<file path="config.mk">
export PLATFORM = asap7
export DESIGN_NAME = hazard_scoreboard
export DESIGN_NICKNAME = d
export VERILOG_FILES = /design/src/rtl/hazard_scoreboard.sv
export SDC_FILE = /design/constraint.sdc
export NUM_CORES = 1
export LEC_CHECK = 0
export ABC_AREA = 1
export BUFFER_PORTS_ARGS = -buffer_cell BUFx3_ASAP7_75t_R
export CAP_MARGIN = 20
export CORE_ASPECT_RATIO = 1.1
export CORE_MARGIN = 1.5
export CORE_UTILIZATION = 60
export CORNER = TC
export CTS_BUF_LIST = BUFx8_ASAP7_75t_R
export DETAILED_ROUTE_END_ITERATION = 12
export HOLD_SLACK_MARGIN = 6.0
export PLACE_DENSITY_LB_ADDON = 0.25
export SLEW_MARGIN = 10
export SYNTH_ARGS = -nofsm -noshare
export SYNTH_HDL_FRONTEND = slang
export SYNTH_SLANG_ARGS = --single-unit
</file>
<file path="constraint.sdc">
# times in ps, capacitances in fF
create_clock -name clk -period 700 [get_ports clk]
set_clock_uncertainty 10 [all_clocks]
set_input_delay 175 -clock clk [delete_from_list [all_inputs] [get_ports clk]]
set_output_delay 175 -clock clk [all_outputs]
set_load 5 [all_outputs]
</file>
<file path="src/rtl/hazard_scoreboard.sv">
// hazard_scoreboard: in-order register-write scoreboard for an issue stage.
// Tracks up to DEPTH in-flight register-writing ops in a circular FIFO of
// destination indices and keeps a per-register pending-write (busy) vector.
// Issue is stalled on RAW/WAW hazards or when the FIFO is full; completions
// retire the oldest entry, kills squash the youngest entries.
// Optional build macro: HAZARD_SCOREBOARD_BYPASS_EN -- when defined, hazard
// and full are evaluated against post-completion state so an issue blocked
// only by the op completing this cycle goes through in the same cycle.
module hazard_scoreboard #(
  parameter int NREGS   = 32,
  parameter int DEPTH   = 4,
  parameter int R0_ZERO = 1
) (
  input  logic                       clk,
  input  logic                       reset_n,
  input  logic                       iss_valid,
  output logic                       iss_ready,
  input  logic [$clog2(NREGS)-1:0]   iss_rd,
  input  logic [$clog2(NREGS)-1:0]   iss_rs1,
  input  logic [$clog2(NREGS)-1:0]   iss_rs2,
  input  logic                       iss_we,
  input  logic                       iss_use_rs1,
  input  logic                       iss_use_rs2,
  input  logic                       cmp_valid,
  input  logic [$clog2(NREGS)-1:0]   cmp_rd,
  input  logic                       kill_valid,
  input  logic [$clog2(DEPTH):0]     kill_cnt,
  output logic [NREGS-1:0]           busy,
  output logic [$clog2(DEPTH):0]     count,
  output logic                       empty,
  output logic                       full,
  output logic                       err
);

  localparam int RW = $clog2(NREGS);
  localparam int PW = $clog2(DEPTH);
  localparam int CW = PW + 1;

  // FIFO storage and pointers; storage is not reset because only entries
  // between head and tail are ever read.
  logic [RW-1:0]    fifo_rd [DEPTH];
  logic [PW-1:0]    head;
  logic [PW-1:0]    tail;

  // Next-state values
  logic [PW-1:0]    head_n;
  logic [PW-1:0]    tail_n;
  logic [CW-1:0]    count_n;
  logic [NREGS-1:0] busy_n;
  logic             err_n;
  logic [CW-1:0]    kill_n;
  logic             wr_en;

  // Issue qualification
  logic             tracked;
  logic             hazard;
  logic             iss_fire;
  logic [NREGS-1:0] busy_eff;
  logic             full_eff;

  assign empty = (count == '0);
  assign full  = (count == CW'(DEPTH));

  // Register 0 is never tracked when R0_ZERO is set, so writes to it
  // neither occupy a FIFO slot nor set a busy bit.
  assign tracked = iss_we & !((R0_ZERO != 0) && (iss_rd == '0));

`ifdef HAZARD_SCOREBOARD_BYPASS_EN
  // Post-completion view: the head register being retired this cycle is
  // treated as no longer busy, and a retiring slot frees up a full FIFO.
  always_comb begin
    busy_eff = busy;
    if (cmp_valid && !empty) begin
      busy_eff[fifo_rd[head]] = 1'b0;
    end
  end

  assign full_eff = full & !(cmp_valid & !empty);
`else
  // Registered view only: no combinational path from cmp_* to iss_ready,
  // so an issue waits one cycle after the completion it depends on.
  always_comb begin
    busy_eff = busy;
  end

  assign full_eff = full;
`endif

  // RAW on either used source, plus WAW on the destination so that each
  // register has at most one pending write (this keeps busy bits exact).
  assign hazard = (iss_use_rs1 & busy_eff[iss_rs1])
                | (iss_use_rs2 & busy_eff[iss_rs2])
                | (iss_we      & busy_eff[iss_rd]);

  assign iss_ready = !kill_valid & !hazard & !(full_eff & tracked);
  assign iss_fire  = iss_valid & iss_ready;

  // Next-state evaluation in the fixed order completion, kill, issue.
  always_comb begin
    head_n  = head;
    tail_n  = tail;
    count_n = count;
    busy_n  = busy;
    err_n   = err;
    kill_n  = '0;
    wr_en   = 1'b0;

    if (cmp_valid) begin
      if (!empty) begin
        busy_n[fifo_rd[head]] = 1'b0;
        head_n  = head + 1'b1;
        count_n = count - 1'b1;
        if (cmp_rd != fifo_rd[head]) begin
          err_n = 1'b1;
        end
      end else begin
        err_n = 1'b1;
      end
    end

    if (kill_valid) begin
      if (kill_cnt > count_n) begin
        kill_n = count_n;
        err_n  = 1'b1;
      end else begin
        kill_n = kill_cnt;
      end
      for (int i = 0; i < DEPTH; i++) begin
        if (i < int'(kill_n)) begin
          busy_n[fifo_rd[tail - PW'(i + 1)]] = 1'b0;
        end
      end
      tail_n  = tail - PW'(kill_n);
      count_n = count_n - kill_n;
    end

    if (iss_fire && tracked) begin
      wr_en          = 1'b1;
      busy_n[iss_rd] = 1'b1;
      tail_n         = tail_n + 1'b1;
      count_n        = count_n + 1'b1;
    end
  end

  // Control state with asynchronous active-low reset.
  always_ff @(posedge clk or negedge reset_n) begin
    if (!reset_n) begin
      head  <= '0;
      tail  <= '0;
      count <= '0;
      busy  <= '0;
      err   <= 1'b0;
    end else begin
      head  <= head_n;
      tail  <= tail_n;
      count <= count_n;
      busy  <= busy_n;
      err   <= err_n;
    end
  end

  // Enqueue the destination index; issue never coincides with a kill, so
  // the current tail is the write slot.
  always_ff @(posedge clk) begin
    if (wr_en) begin
      fifo_rd[tail] <= iss_rd;
    end
  end

endmodule

</file>
### Word level (Yosys, flattened, before mapping)

Memory sizes are Yosys's and may differ from the RTL's.
Cells that the tools add are included.
Widths: inputs -> output; s select.

* output and inout port bits: 39
* word-level logic and storage cells: 117
* bits in registers: 40
* input port bits: 31
* RAM bits: 20
* memories: 1

Memories
* fifo_rd: words 4, bits a word 5, read ports 5, clocked after Yosys merged registers in 0, write ports 1, line 41 `logic [RW-1:0] fifo_rd [DEPTH];`

* reductions and logical operators: 14
* add/subtract/negate cells: 9
* bitwise operators: 22
* equality and inequality tests: 2
* order comparisons: 19
* mux-type cells: 45

Operators by type and width (count)
* $mux 32: 11
* $and 32x32->32: 5
* $not 32->32: 5
* $lt 5x6->1 const B: 8
* $or 32x32->32: 1
* $demux 1 s5: 6
* $ge 5x1->1 const B: 6
* $mux 3: 6
* $mux 1: 17
* $bmux 1 s5: 3
* $and 1x1->1: 8
* $logic_and 1x1->1: 7
* $lt 1x3->1 const A: 2
* $lt 2x3->1 const A: 2
* $logic_not 5->1: 1
* $ne 5x5->1: 1
* $add 2x1->2 const B: 2
* $logic_not 1->1: 4
* $mux 2: 2
* $sub 2x2->2 const B: 2
* $add 3x1->3 const B: 1
* $eq 3x3->1 const B: 1
* $gt 3x3->1: 1
* $logic_not 3->1: 1
* 7 further kinds: 8

### Logic depth before layout (Yosys ltp)

Gate-level depths: netlist of run 1.
An unclocked memory read counts as a cell.

* depth in word-level cells: 23
* mapped depth: 17
* depth with buffers taken out: 15

### Worst setup path after synthesis of run 1

Ideal clock, no wire load.

* path type: input -> output
* from: input iss_rd[0]
* to: output iss_ready
* stages on the path: 11
* buffers on the path: 2
* arrival time: 392.8 ps
* path slack: 122.2 ps
* cell sequence: BUFx2 -> INVx2 -> BUFx3 -> NOR2x1 -> OAI21x1 -> AOI21x1 -> NOR2x1 -> NAND3x1 -> OAI21x1 -> NAND2x1 -> NOR3x1

* cells in the longest elaborated chain, start to end: 7
* elaborated cells between the ends (all ways): 12
* classes of those cells: 2 x mux; 6 x bitwise; 4 x reduce/logical

RTL lines
* from (decl): line 18 `input logic [$clog2(NREGS)-1:0] iss_rd,`
* $bmux 1 s5: line 93 `| (iss_we & busy_eff[iss_rd]);`
* $mux 1 (implied by the code): line 93
* $and 1x1->1: line 93
* $or 1x1->1: line 93
* $logic_not 1->1: line 95 `assign iss_ready = !kill_valid & !hazard & !(full_eff & tracked);`
* $and 1x1->1: line 95
* $and 1x1->1 (*): line 95
* to (decl): line 17 `output logic iss_ready,`

Mark *: on every way between the ends. The rest lies on a longest branch, timed or not. The select of a mux whose other input is x is not followed.

### Worst setup path after layout of run 1

* from: input iss_rs1[0]
* to: output iss_ready

* cells in the longest elaborated chain, start to end: 8

RTL lines
* from (decl): line 19 `input logic [$clog2(NREGS)-1:0] iss_rs1,`
* $bmux 1 s5: line 91 `assign hazard = (iss_use_rs1 & busy_eff[iss_rs1])`
* $mux 1 (implied by the code): line 91
* $and 1x1->1: line 91
* $or 1x1->1: line 92 `| (iss_use_rs2 & busy_eff[iss_rs2])`
* $or 1x1->1: line 93
* $logic_not 1->1: line 95
* $and 1x1->1 (2 in a row): line 95

No other way between the ends. The select of a mux whose other input is x is not followed.

==> results of run 1 <==
-- flip-flops by register name, summed over array words and instances (netlist names) --
register	flops
busy	32
err	1
head	2
tail	2
fifo_rd	20
count	3
-- cells by family after synthesis --
logic type / count (synthesis) / synth area share (%)
other cells: 1 / 0.0363
compound gates: 352 / 31.7
xor+xnor: 17 / 2.27
simple gates: 503 / 39.9
flops: 60 / 17.4
buf+inv: 193 / 8.63
-- where the power goes --
part,internal [µW],switching [µW],total (µW)
combinational,352,637,990
clock,51.0,41.9,93.0
sequential,172,80.6,253
-- through the flow --
stage	hold slack [ps]	util (%)
after CTS	61.0	66.5
after global routing	64.2	66.5
final	61.6	66.5
after detailed placement	60.1	65.4
after floorplan	55.7	-
after global placement	58.2	65.4
-- metal layers --
layer  vias to the layer above  wire length (µm)  global-route usage (%)  part of all wire, %
M7                           -                 0                       0                    0
M6                           0                 0                       0                    0
M5                           2                93                    3.09                  3.2
M4                          74               260                    1.93                  8.9
M3                         591              1580                    27.0                   54
M2                        5183               980                    26.3                   34
M1                        3758                 -                       -                    -
-- worst max path at each step --
stage,start,endpoint,slack [ps],depth (start not counted)
floorplan,iss_rd[0],iss_ready,122,11
global placement,iss_rs2[0],iss_ready,81,11
detailed placement,iss_rs2[0],fifo_rd[3][4],75,15
CTS,iss_rs1[0],iss_ready,79,11
global route,iss_rs1[0],iss_ready,63,11
finish,iss_rs1[0],iss_ready,76,11
-- cells in the final DEF, fill, tap and decap left out, types with 7 or more instances in the layout --
cell type,instances
AND2x2,59
AND3x1,15
AO21x1,81
AOI21x1,90
BUFx3,77
BUFx8,10
DFFASRHQNx1,40
DFFHQNx1,20
INVx1,138
INVx2,7
NAND2x1,141
NAND3x1,46
NOR2x1,196
OA21x2,38
OAI21x1,139
OR2x2,9
OR3x1,24
TIEHIx1,40
XOR2x2,12
-- synthesized netlist by cell type --
cell	number	area share, %
NOR2x1	196	14
NAND2x1	141	10
OAI21x1	139	13
INVx1	136	4.9
AOI21x1	90	8.7
AO21x1	81	5.9
AND2x2	59	4.3
NAND3x1	46	6.1
DFFASRHQNx1	40	13
OA21x2	38	3.2
BUFx2	34	2.1
OR3x1	24	1.7
DFFHQNx1	20	4.8
AND3x1	15	1.1
BUFx3	13	0.94
XOR2x2	12	1.6
OR2x2	9	0.65
INVx2	7	0.34
XNOR2x2	5	0.67
NOR3x1	4	0.53
NAND2x2	3	0.36
NOR2x2	3	0.36
OA211x2	3	0.29
AND4x1	2	0.17
BUFx6f	2	0.24
AND5x1	1	0.097
AO32x1	1	0.097
BUFx4f	1	0.097
TIEHIx1	1	0.036
-- area by class of cell --
class	instances	area, µm²
timing repair buffer	79	7.03
tie	40	1.75
sequential	60	21.0
fill	1115	65.7
clock inverter	6	0.394
clock buffer	10	1.75
tap	108	3.15
multi-input combinational	872	88.9
inverter	143	6.36
-- worst register-to-register path: stages, from the launching register on --
cell and delay (ps):
DFFASRHQNx1 87, NAND2x2 33, OAI21x1 26, NAND2x1 22
OAI21x1 18, NAND2x2 25, INVx2 13, AOI21x1 26
OAI21x1 24, INVx1 30, NAND2x1 15, XOR2x2 39
INVx2 11, NOR2x1 68, XNOR2x2 49
==> run metrics, run 1 <==
status finished clean; clock sink count 60; Ports 70; Die Ht 17.9 µm; Slew HR between 40 and 50%; WS Path Type input pin to primary output; Longest Clk Path Bufs 2; Slew Viols, Final 0; hold path start busy[1]; worst slack at placement 75.0 ps; Startpoint Class input pin; Power Dens Cells 10200 nW/µm²; TritonCTS clock tree built; Synth-to-Final Area Change 8.31%; fmax around 1600 MHz; Initial Util 61.4%; Worst-Margin Slew ~170 ps; min cycle time layout 624 ps; Skew-Pair Late Insertion Delay around 55 ps; Tot GR Track Use approximately 12%; register-to-register setup slack 188 ps; crit path capture type primary output; Worst EP required 515 ps; crit path max fanout 17; crit-path cells BUFx3 -> INVx2 -> NOR2x1 -> OAI21x1 -> AOI21x1 -> INVx1 -> AOI21x1 -> OAI21x1 -> AOI21x1 -> NOR3x1 -> BUFx3; placed cell area 128 µm²; syn_area_per_cell 0.107 µm²; drc violations 0; Critical Path Max Stage Delay 53 ps; fraction of layout cells with a size suffix above 1 19.2%; fin cells roughly 1300; Overall Power between 1000 and 1500 µW; htree depth 3; r2r worst-path depth 14; post-synthesis instance total 1126; Top Family by Delay on Critical Path buffers and inverters; Max Cap Viol 0; Chip Width roughly 17 µm; Min-Delay Path Class flip-flop to flip-flop; total CTS buffers 9; 1st-iter DRT viols 124; WHS Endpoint busy[1]; Final ANT Viol Nets 0; GP Congestion 0.601; Post-Route WL 2920 µm; largest net degree at the start of global routing 41; number of global-route vias before repair 8736; reg-to-reg endpoint tail[1]; Final setup viols 0; first-pass GRT wire length between 4000 and 5000 µm; cell mode on critical path AOI21x1; NumNets Final 1236; WP buf/inv 4; cell total after placement roughly 1300; reg2reg start count[0]; CTS root buf BUFx8; Reg clk slew, reported paths 14 ps; total core area 196 µm²; Rows 54; die area slightly below 300 µm²; final instance area 130 µm²; worst hold stages 2; Setup TNS 0 ps; fraction of the yosys area taken by sequential cells 17.4%; worst setup margin about 76 ps; Post-CTS Hold Fix Bufs 0; Synth Register Bits 60; DRT Pass-1 Iters 4; HPWL Detailed 2420 µm; Port Buf Inserts between 60 and 70; grt ovf 0; cell area after synthesis between 100 and 150 µm²; Worst EP arrival 439 ps; via count 9608; Ys Warns 1; vias per inst 7.29; # resized after CTS 0; post-DR wirelength/cell 2.21 µm; Lkg Pwr ~0.1 µW; RSZ-0062 raised after global routing false; critical path's slowest cell INVx2; postcts setup bufs 0; ant diodes 0; fin crit share 89.2%; Final Hold Vio Count 0; peak supply drop 3.09 mV; Netlist cell types 29
No activity file was read; power rests on OpenSTA's default activity.
==> inputs of run 2 (changes only) <==
==> constraint.sdc (replaced) <==
# times in ps, capacitances in fF
create_clock -name clk -period 700 [get_ports clk]
set_clock_uncertainty 10 [all_clocks]
set_input_delay 35 -clock clk [delete_from_list [all_inputs] [get_ports clk]]
set_output_delay 35 -clock clk [all_outputs]
set_load 5 [all_outputs]
==> run metrics, run 2 (synthesis gave the netlist of run 1 again) <==
status finished clean; final instance area 130 µm²; commonest non-fill, non-tap cells in the layout NOR2x1 (196), NAND2x1 (141), OAI21x1 (139), INVx1 (136), AOI21x1 (90); post-DR wirelength/cell 2.30 µm; Worst EP required between 700 and 800 ps; 1st-iter DRT viols approximately 160; htree depth 3; Reg clk slew, reported paths 16 ps; Setup TNS 0 ps; part of the power in the clock network 7.2%; Lkg Pwr between 0.09 and 0.1 µW; Initial Util 61.4%; switching power 768 µW; Synth-to-Final Area Change 8.08%; GP Congestion 0.626; Startpoint Class flip-flop; CTS root buf BUFx8; grt ovf 0; peak supply drop 3.51 mV; postcts setup bufs 0; register-to-register setup slack 126 ps; first-pass GRT wire length 4670 µm; fraction of layout cells with a size suffix above 1 19.2%; via count 9679; sequential share of power 19.2%; crit path capture busy[3]; largest register by flop count busy; NumNets Final between 1000 and 1500; Post-Route WL 3020 µm; reg2reg start count[0]; placed cell area 127 µm²; Slew Viols, Final 0; # resized after CTS 0; largest net degree at the start of global routing 35; WS Path Type flip-flop to flip-flop; clock sink count 60; Final setup viols 0; Worst EP arrival 599 ps; Largest register FFs 32; HPWL Detailed roughly 2500 µm; total CTS buffers 9; number of global-route vias before repair 8804; reg-to-reg endpoint busy[3]; Chip Width roughly 17 µm; internal power roughly 570 µW; Logic pwr share between 70 and 80%; drc violations 0; crit path capture type flip-flop; fin crit share 82.0%; Die Ht roughly 18 µm; # fillers 1174; RSZ-0062 raised after global routing false; die area 295 µm²; fmax approximately 1700 MHz; Port Buf Inserts 69; Worst-Margin Slew 183 ps; Skew-Pair Late Insertion Delay 55 ps; TritonCTS clock tree built; Crit. Startpoint count[0]; Min-Delay Path Class input pin to flip-flop; Slew HR 42.7%; DRT Pass-1 Iters 4; Final Hold Vio Count 0; Max Cap Viol 0; Final ANT Viol Nets 0; vias per inst 7.35; Tot GR Track Use 12.5%; min cycle time layout roughly 570 ps; total core area 196 µm²; Rows 54; switch share 57.2%; r2r worst-path depth 14; commonest non-fill, non-tap cell in the layout NOR2x1; crit path max fanout 34; ant diodes 0; Longest Clk Path Bufs 2; Post-CTS Hold Fix Bufs 5; Ports 70; Top Registers busy: 32 flops, fifo_rd: 20 flops, count: 3 flops; Power Dens Cells around 10000 nW/µm²
[run 2: power groups by stage]
stage	Clock (µW)	Sequential, µW	Combinational, µW
after floorplan	0	221	868
after global placement	0	258	970
after detailed placement	0	259	979
after CTS	95.9	256	982
after global routing	99.6	260	1030
final	96.3	257	989
[run 2: cell type report]
class                   instances  area (µm²)  share of cell area (%)
repair buffers                 77        6.66                    5.12
inverters                     143        6.36                    4.89
flip-flops and latches         60        21.0                    16.1
clock buffers                  10        1.75                    1.35
multi-input cells             872        88.9                    68.4
tie cells                      40        1.75                    1.35
well taps                     108        3.15                    2.42
clock inverters                 6       0.481                   0.370
[run 2: worst min path at each step]
stage / cells past startpoint / start / slack [ps] / endpoint
6_report: 3 / iss_rd[2] / 8 / fifo_rd[3][2]
5_1_grt: 3 / iss_rd[2] / 7 / fifo_rd[3][2]
4_1_cts: 3 / iss_rd[2] / 7 / fifo_rd[3][2]
3_5_place_dp: 1 / reset_n / 46 / busy[18]
3_3_place_gp: 1 / reset_n / 48 / busy[19]
2_1_floorplan: 0 / reset_n / 4 / busy[0]
[run 2: critical path, cell delays in order, from the launching register on]
cell	delay, ps
DFFASRHQNx1	87
NAND2x2	20
OAI21x1	31
NOR2x1	53
OAI21x1	35
NOR2x1	18
AOI21x1	26
NAND2x1	19
INVx1	19
OAI21x1	18
BUFx3	60
NAND3x1	81
OR2x2	40
AOI21x1	12
OAI21x1	17
[run 2: stage by stage]
step | total power (µW) | setup slack, ps | util (%) | hold slack (ps) | instances
after floorplan | 1090 | 242 | - | 3.84 | 1165
after global placement | 1230 | 141 | 65.0 | 47.5 | 1295
after detailed placement | 1240 | 130 | 65.0 | 46.3 | 1295
after CTS | 1330 | 132 | 66.3 | 6.77 | 1316
after global routing | 1390 | 106 | 66.3 | 7.39 | 1316
final | 1340 | 126 | 66.3 | 8.34 | 1316
[run 2: routing by layer]
layer | wire (µm) | up-vias | part of all wire [%] | GRT usage, %
M6 | 0 | 0 | 0 | 0
M1 | - | 3754 | - | -
M7 | 0 | - | 0 | 0
M4 | 276 | 67 | 9.1 | 1.89
M3 | 1680 | 599 | 56 | 29.2
M2 | 986 | 5259 | 33 | 26.2
M5 | 78 | 0 | 2.6 | 2.61
==> inputs of run 3 (changes only) <==
--- a/config.mk
+++ b/config.mk
@@ -10,7 +10,7 @@
 export CAP_MARGIN = 20
 export CORE_ASPECT_RATIO = 1.1
 export CORE_MARGIN = 1.5
-export CORE_UTILIZATION = 60
+export CORE_UTILIZATION = 57
 export CORNER = TC
 export CTS_BUF_LIST = BUFx8_ASAP7_75t_R
 export DETAILED_ROUTE_END_ITERATION = 12
==> constraint.sdc (replaced) <==
# times in ps, capacitances in fF
create_clock -name clk -period 485 [get_ports clk]
set_clock_uncertainty 10 [all_clocks]
set_input_delay 24.25 -clock clk [delete_from_list [all_inputs] [get_ports clk]]
set_output_delay 24.25 -clock clk [all_outputs]
set_load 5 [all_outputs]
==> run metrics, run 3 (synthesis gave the netlist of run 1 again) <==
status finished clean; fin cells 1351; Skew-Pair Late Insertion Delay 55 ps; global routing's busiest layer M3; RSZ-0062 raised after global routing false; reg-to-reg endpoint busy[27]; crit path capture type flip-flop; CTS root buf BUFx8; via count 9862; Max Cap Viol 0; Critical Path Max Stage Delay 73 ps; Worst-Margin Slew 194 ps; GR Util M4 2.15%; largest register by flop count busy; GP Congestion 0.623; Ports 70; register-to-register setup slack 20 ps; commonest non-fill, non-tap cell in the layout NOR2x1; Crit. Startpoint count[2]; Lkg Pwr 0.104 µW; min cycle time layout between 400 and 500 ps; Synth-to-Final Area Change 11.0%; fraction of layout cells with a size suffix above 1 21.4%; worst setup margin just over 20 ps; Setup TNS 0 ps; WS Path Type flip-flop to flip-flop; vias per inst between 7 and 8; drc violations 0; peak supply drop between 4 and 5 mV; Rows 55; largest net degree at the start of global routing 41; Largest register FFs 32; Startpoint Class flip-flop; Chip Width 16.9 µm; Slew Viols, Final 0; 1st-iter DRT viols 209; Min-Delay Path Class input pin to flip-flop; final instance area 134 µm²; Initial Util 58.6%; grt M2 use roughly a quarter; GR Layer Usage M3 27.7%; htree depth 3; ant diodes 0; Worst EP arrival a little under 500 ps; Longest Clk Path Bufs 2; placed cell area 130 µm²; Reg clk slew, reported paths 16 ps; Power Dens Cells 14800 nW/µm²; post-DR wirelength/cell 2.29 µm; total core area just over 200 µm²; final core utilization 65.0%; Worst EP required 511 ps; first-pass GRT wire length 4740 µm; fin crit share 95.8%; cell mode on critical path OAI21x1; crit path capture busy[27]; number of global-route vias before repair 8885; clock sink count 60; crit path max fanout 15; cell total after placement 1328; Slew HR 39.2%; crit-path cells INVx2 -> OAI21x1 -> NAND2x1 -> INVx1 -> OAI21x1 -> NOR2x1 -> AOI21x1 -> NAND2x1 -> INVx1 -> OAI21x1 -> BUFx3 -> AOI21x1 -> OAI21x1 -> OA21x2 -> OAI21x1; Post-Route WL a little over 3000 µm; critical path's slowest cell DFFASRHQNx1; grt ovf 0; Die Ht between 15 and 20 µm; worst slack at placement -3.62 ps; Final setup viols 0; TritonCTS clock tree built; Final ANT Viol Nets 0; commonest non-fill, non-tap cells in the layout NOR2x1 (196), NAND2x1 (141), OAI21x1 (139), INVx1 (136), BUFx3 (99); reg2reg start count[2]; r2r worst-path depth 15; fmax 2150 MHz; die area 307 µm²; Final Hold Vio Count 0; DRT Pass-1 Iters 4; total CTS buffers 9; HPWL Detailed 2520 µm; Port Buf Inserts between 60 and 70; Top Registers busy: 32 flops, fifo_rd: 20 flops, count: 3 flops; NumNets Final 1267; Tot GR Track Use about an eighth
## run 3: metal layers
| metal | routed length (µm) | share of wire [%] |
|---|---|---|
| M7 | 8 | 0.26 |
| M6 | 2 | 0.065 |
| M5 | 84 | 2.7 |
| M4 | 301 | 9.7 |
| M3 | 1670 | 54 |
| M2 | 1030 | 33 |
## run 3: how the worst min path moves through the flow
stage,start,to,slack [ps],cells after the start
floorplan,reset_n,busy[0],-7,0
global placement,reset_n,busy[18],35,1
detailed placement,reset_n,busy[18],35,1
CTS,kill_valid,busy[0],7,2
global route,iss_rd[3],fifo_rd[3][3],10,4
finish,kill_valid,busy[0],9,2
## run 3: report_power, final
part	switching, µW	internal (µW)
clock	69.2	70.2
combinational	952	528
sequential	106	248
## run 3: layout make-up
| cell class | instances | area, µm² |
|---|---|---|
| Tap cell | 110 | 3.21 |
| Timing Repair Buffer | 110 | 9.90 |
| Multi-Input combinational cell | 872 | 88.9 |
| Tie cell | 40 | 1.75 |
| Sequential cell | 60 | 21.0 |
| Inverter | 143 | 6.36 |
| Clock inverter | 7 | 0.816 |
| Fill cell | 1221 | 71.8 |
| Clock buffer | 9 | 1.57 |
## run 3: worst max-delay path: cells and delay by family, from the launching register on
kind / cells / cell delay, ps
simple gates: 3 / 57
compound gates: 8 / 187
flops: 1 / 73
buf+inv: 4 / 112
## run 3: repair_timing
item                                    in CTS  in global routing
hold buffers                                 5                  0
endpoints found under the hold margin       50                  0
endpoints found under the setup margin       2                 14
gates resized for setup                      0                  3
setup buffers                                1                  1
## run 3: stage by stage
stage	power [µW]	hold WS, ps
floorplan	1570	-6.91
global placement	1810	35.1
CTS	1960	6.90
global route	2040	9.71
detailed placement	1820	34.9
finish	1970	8.55
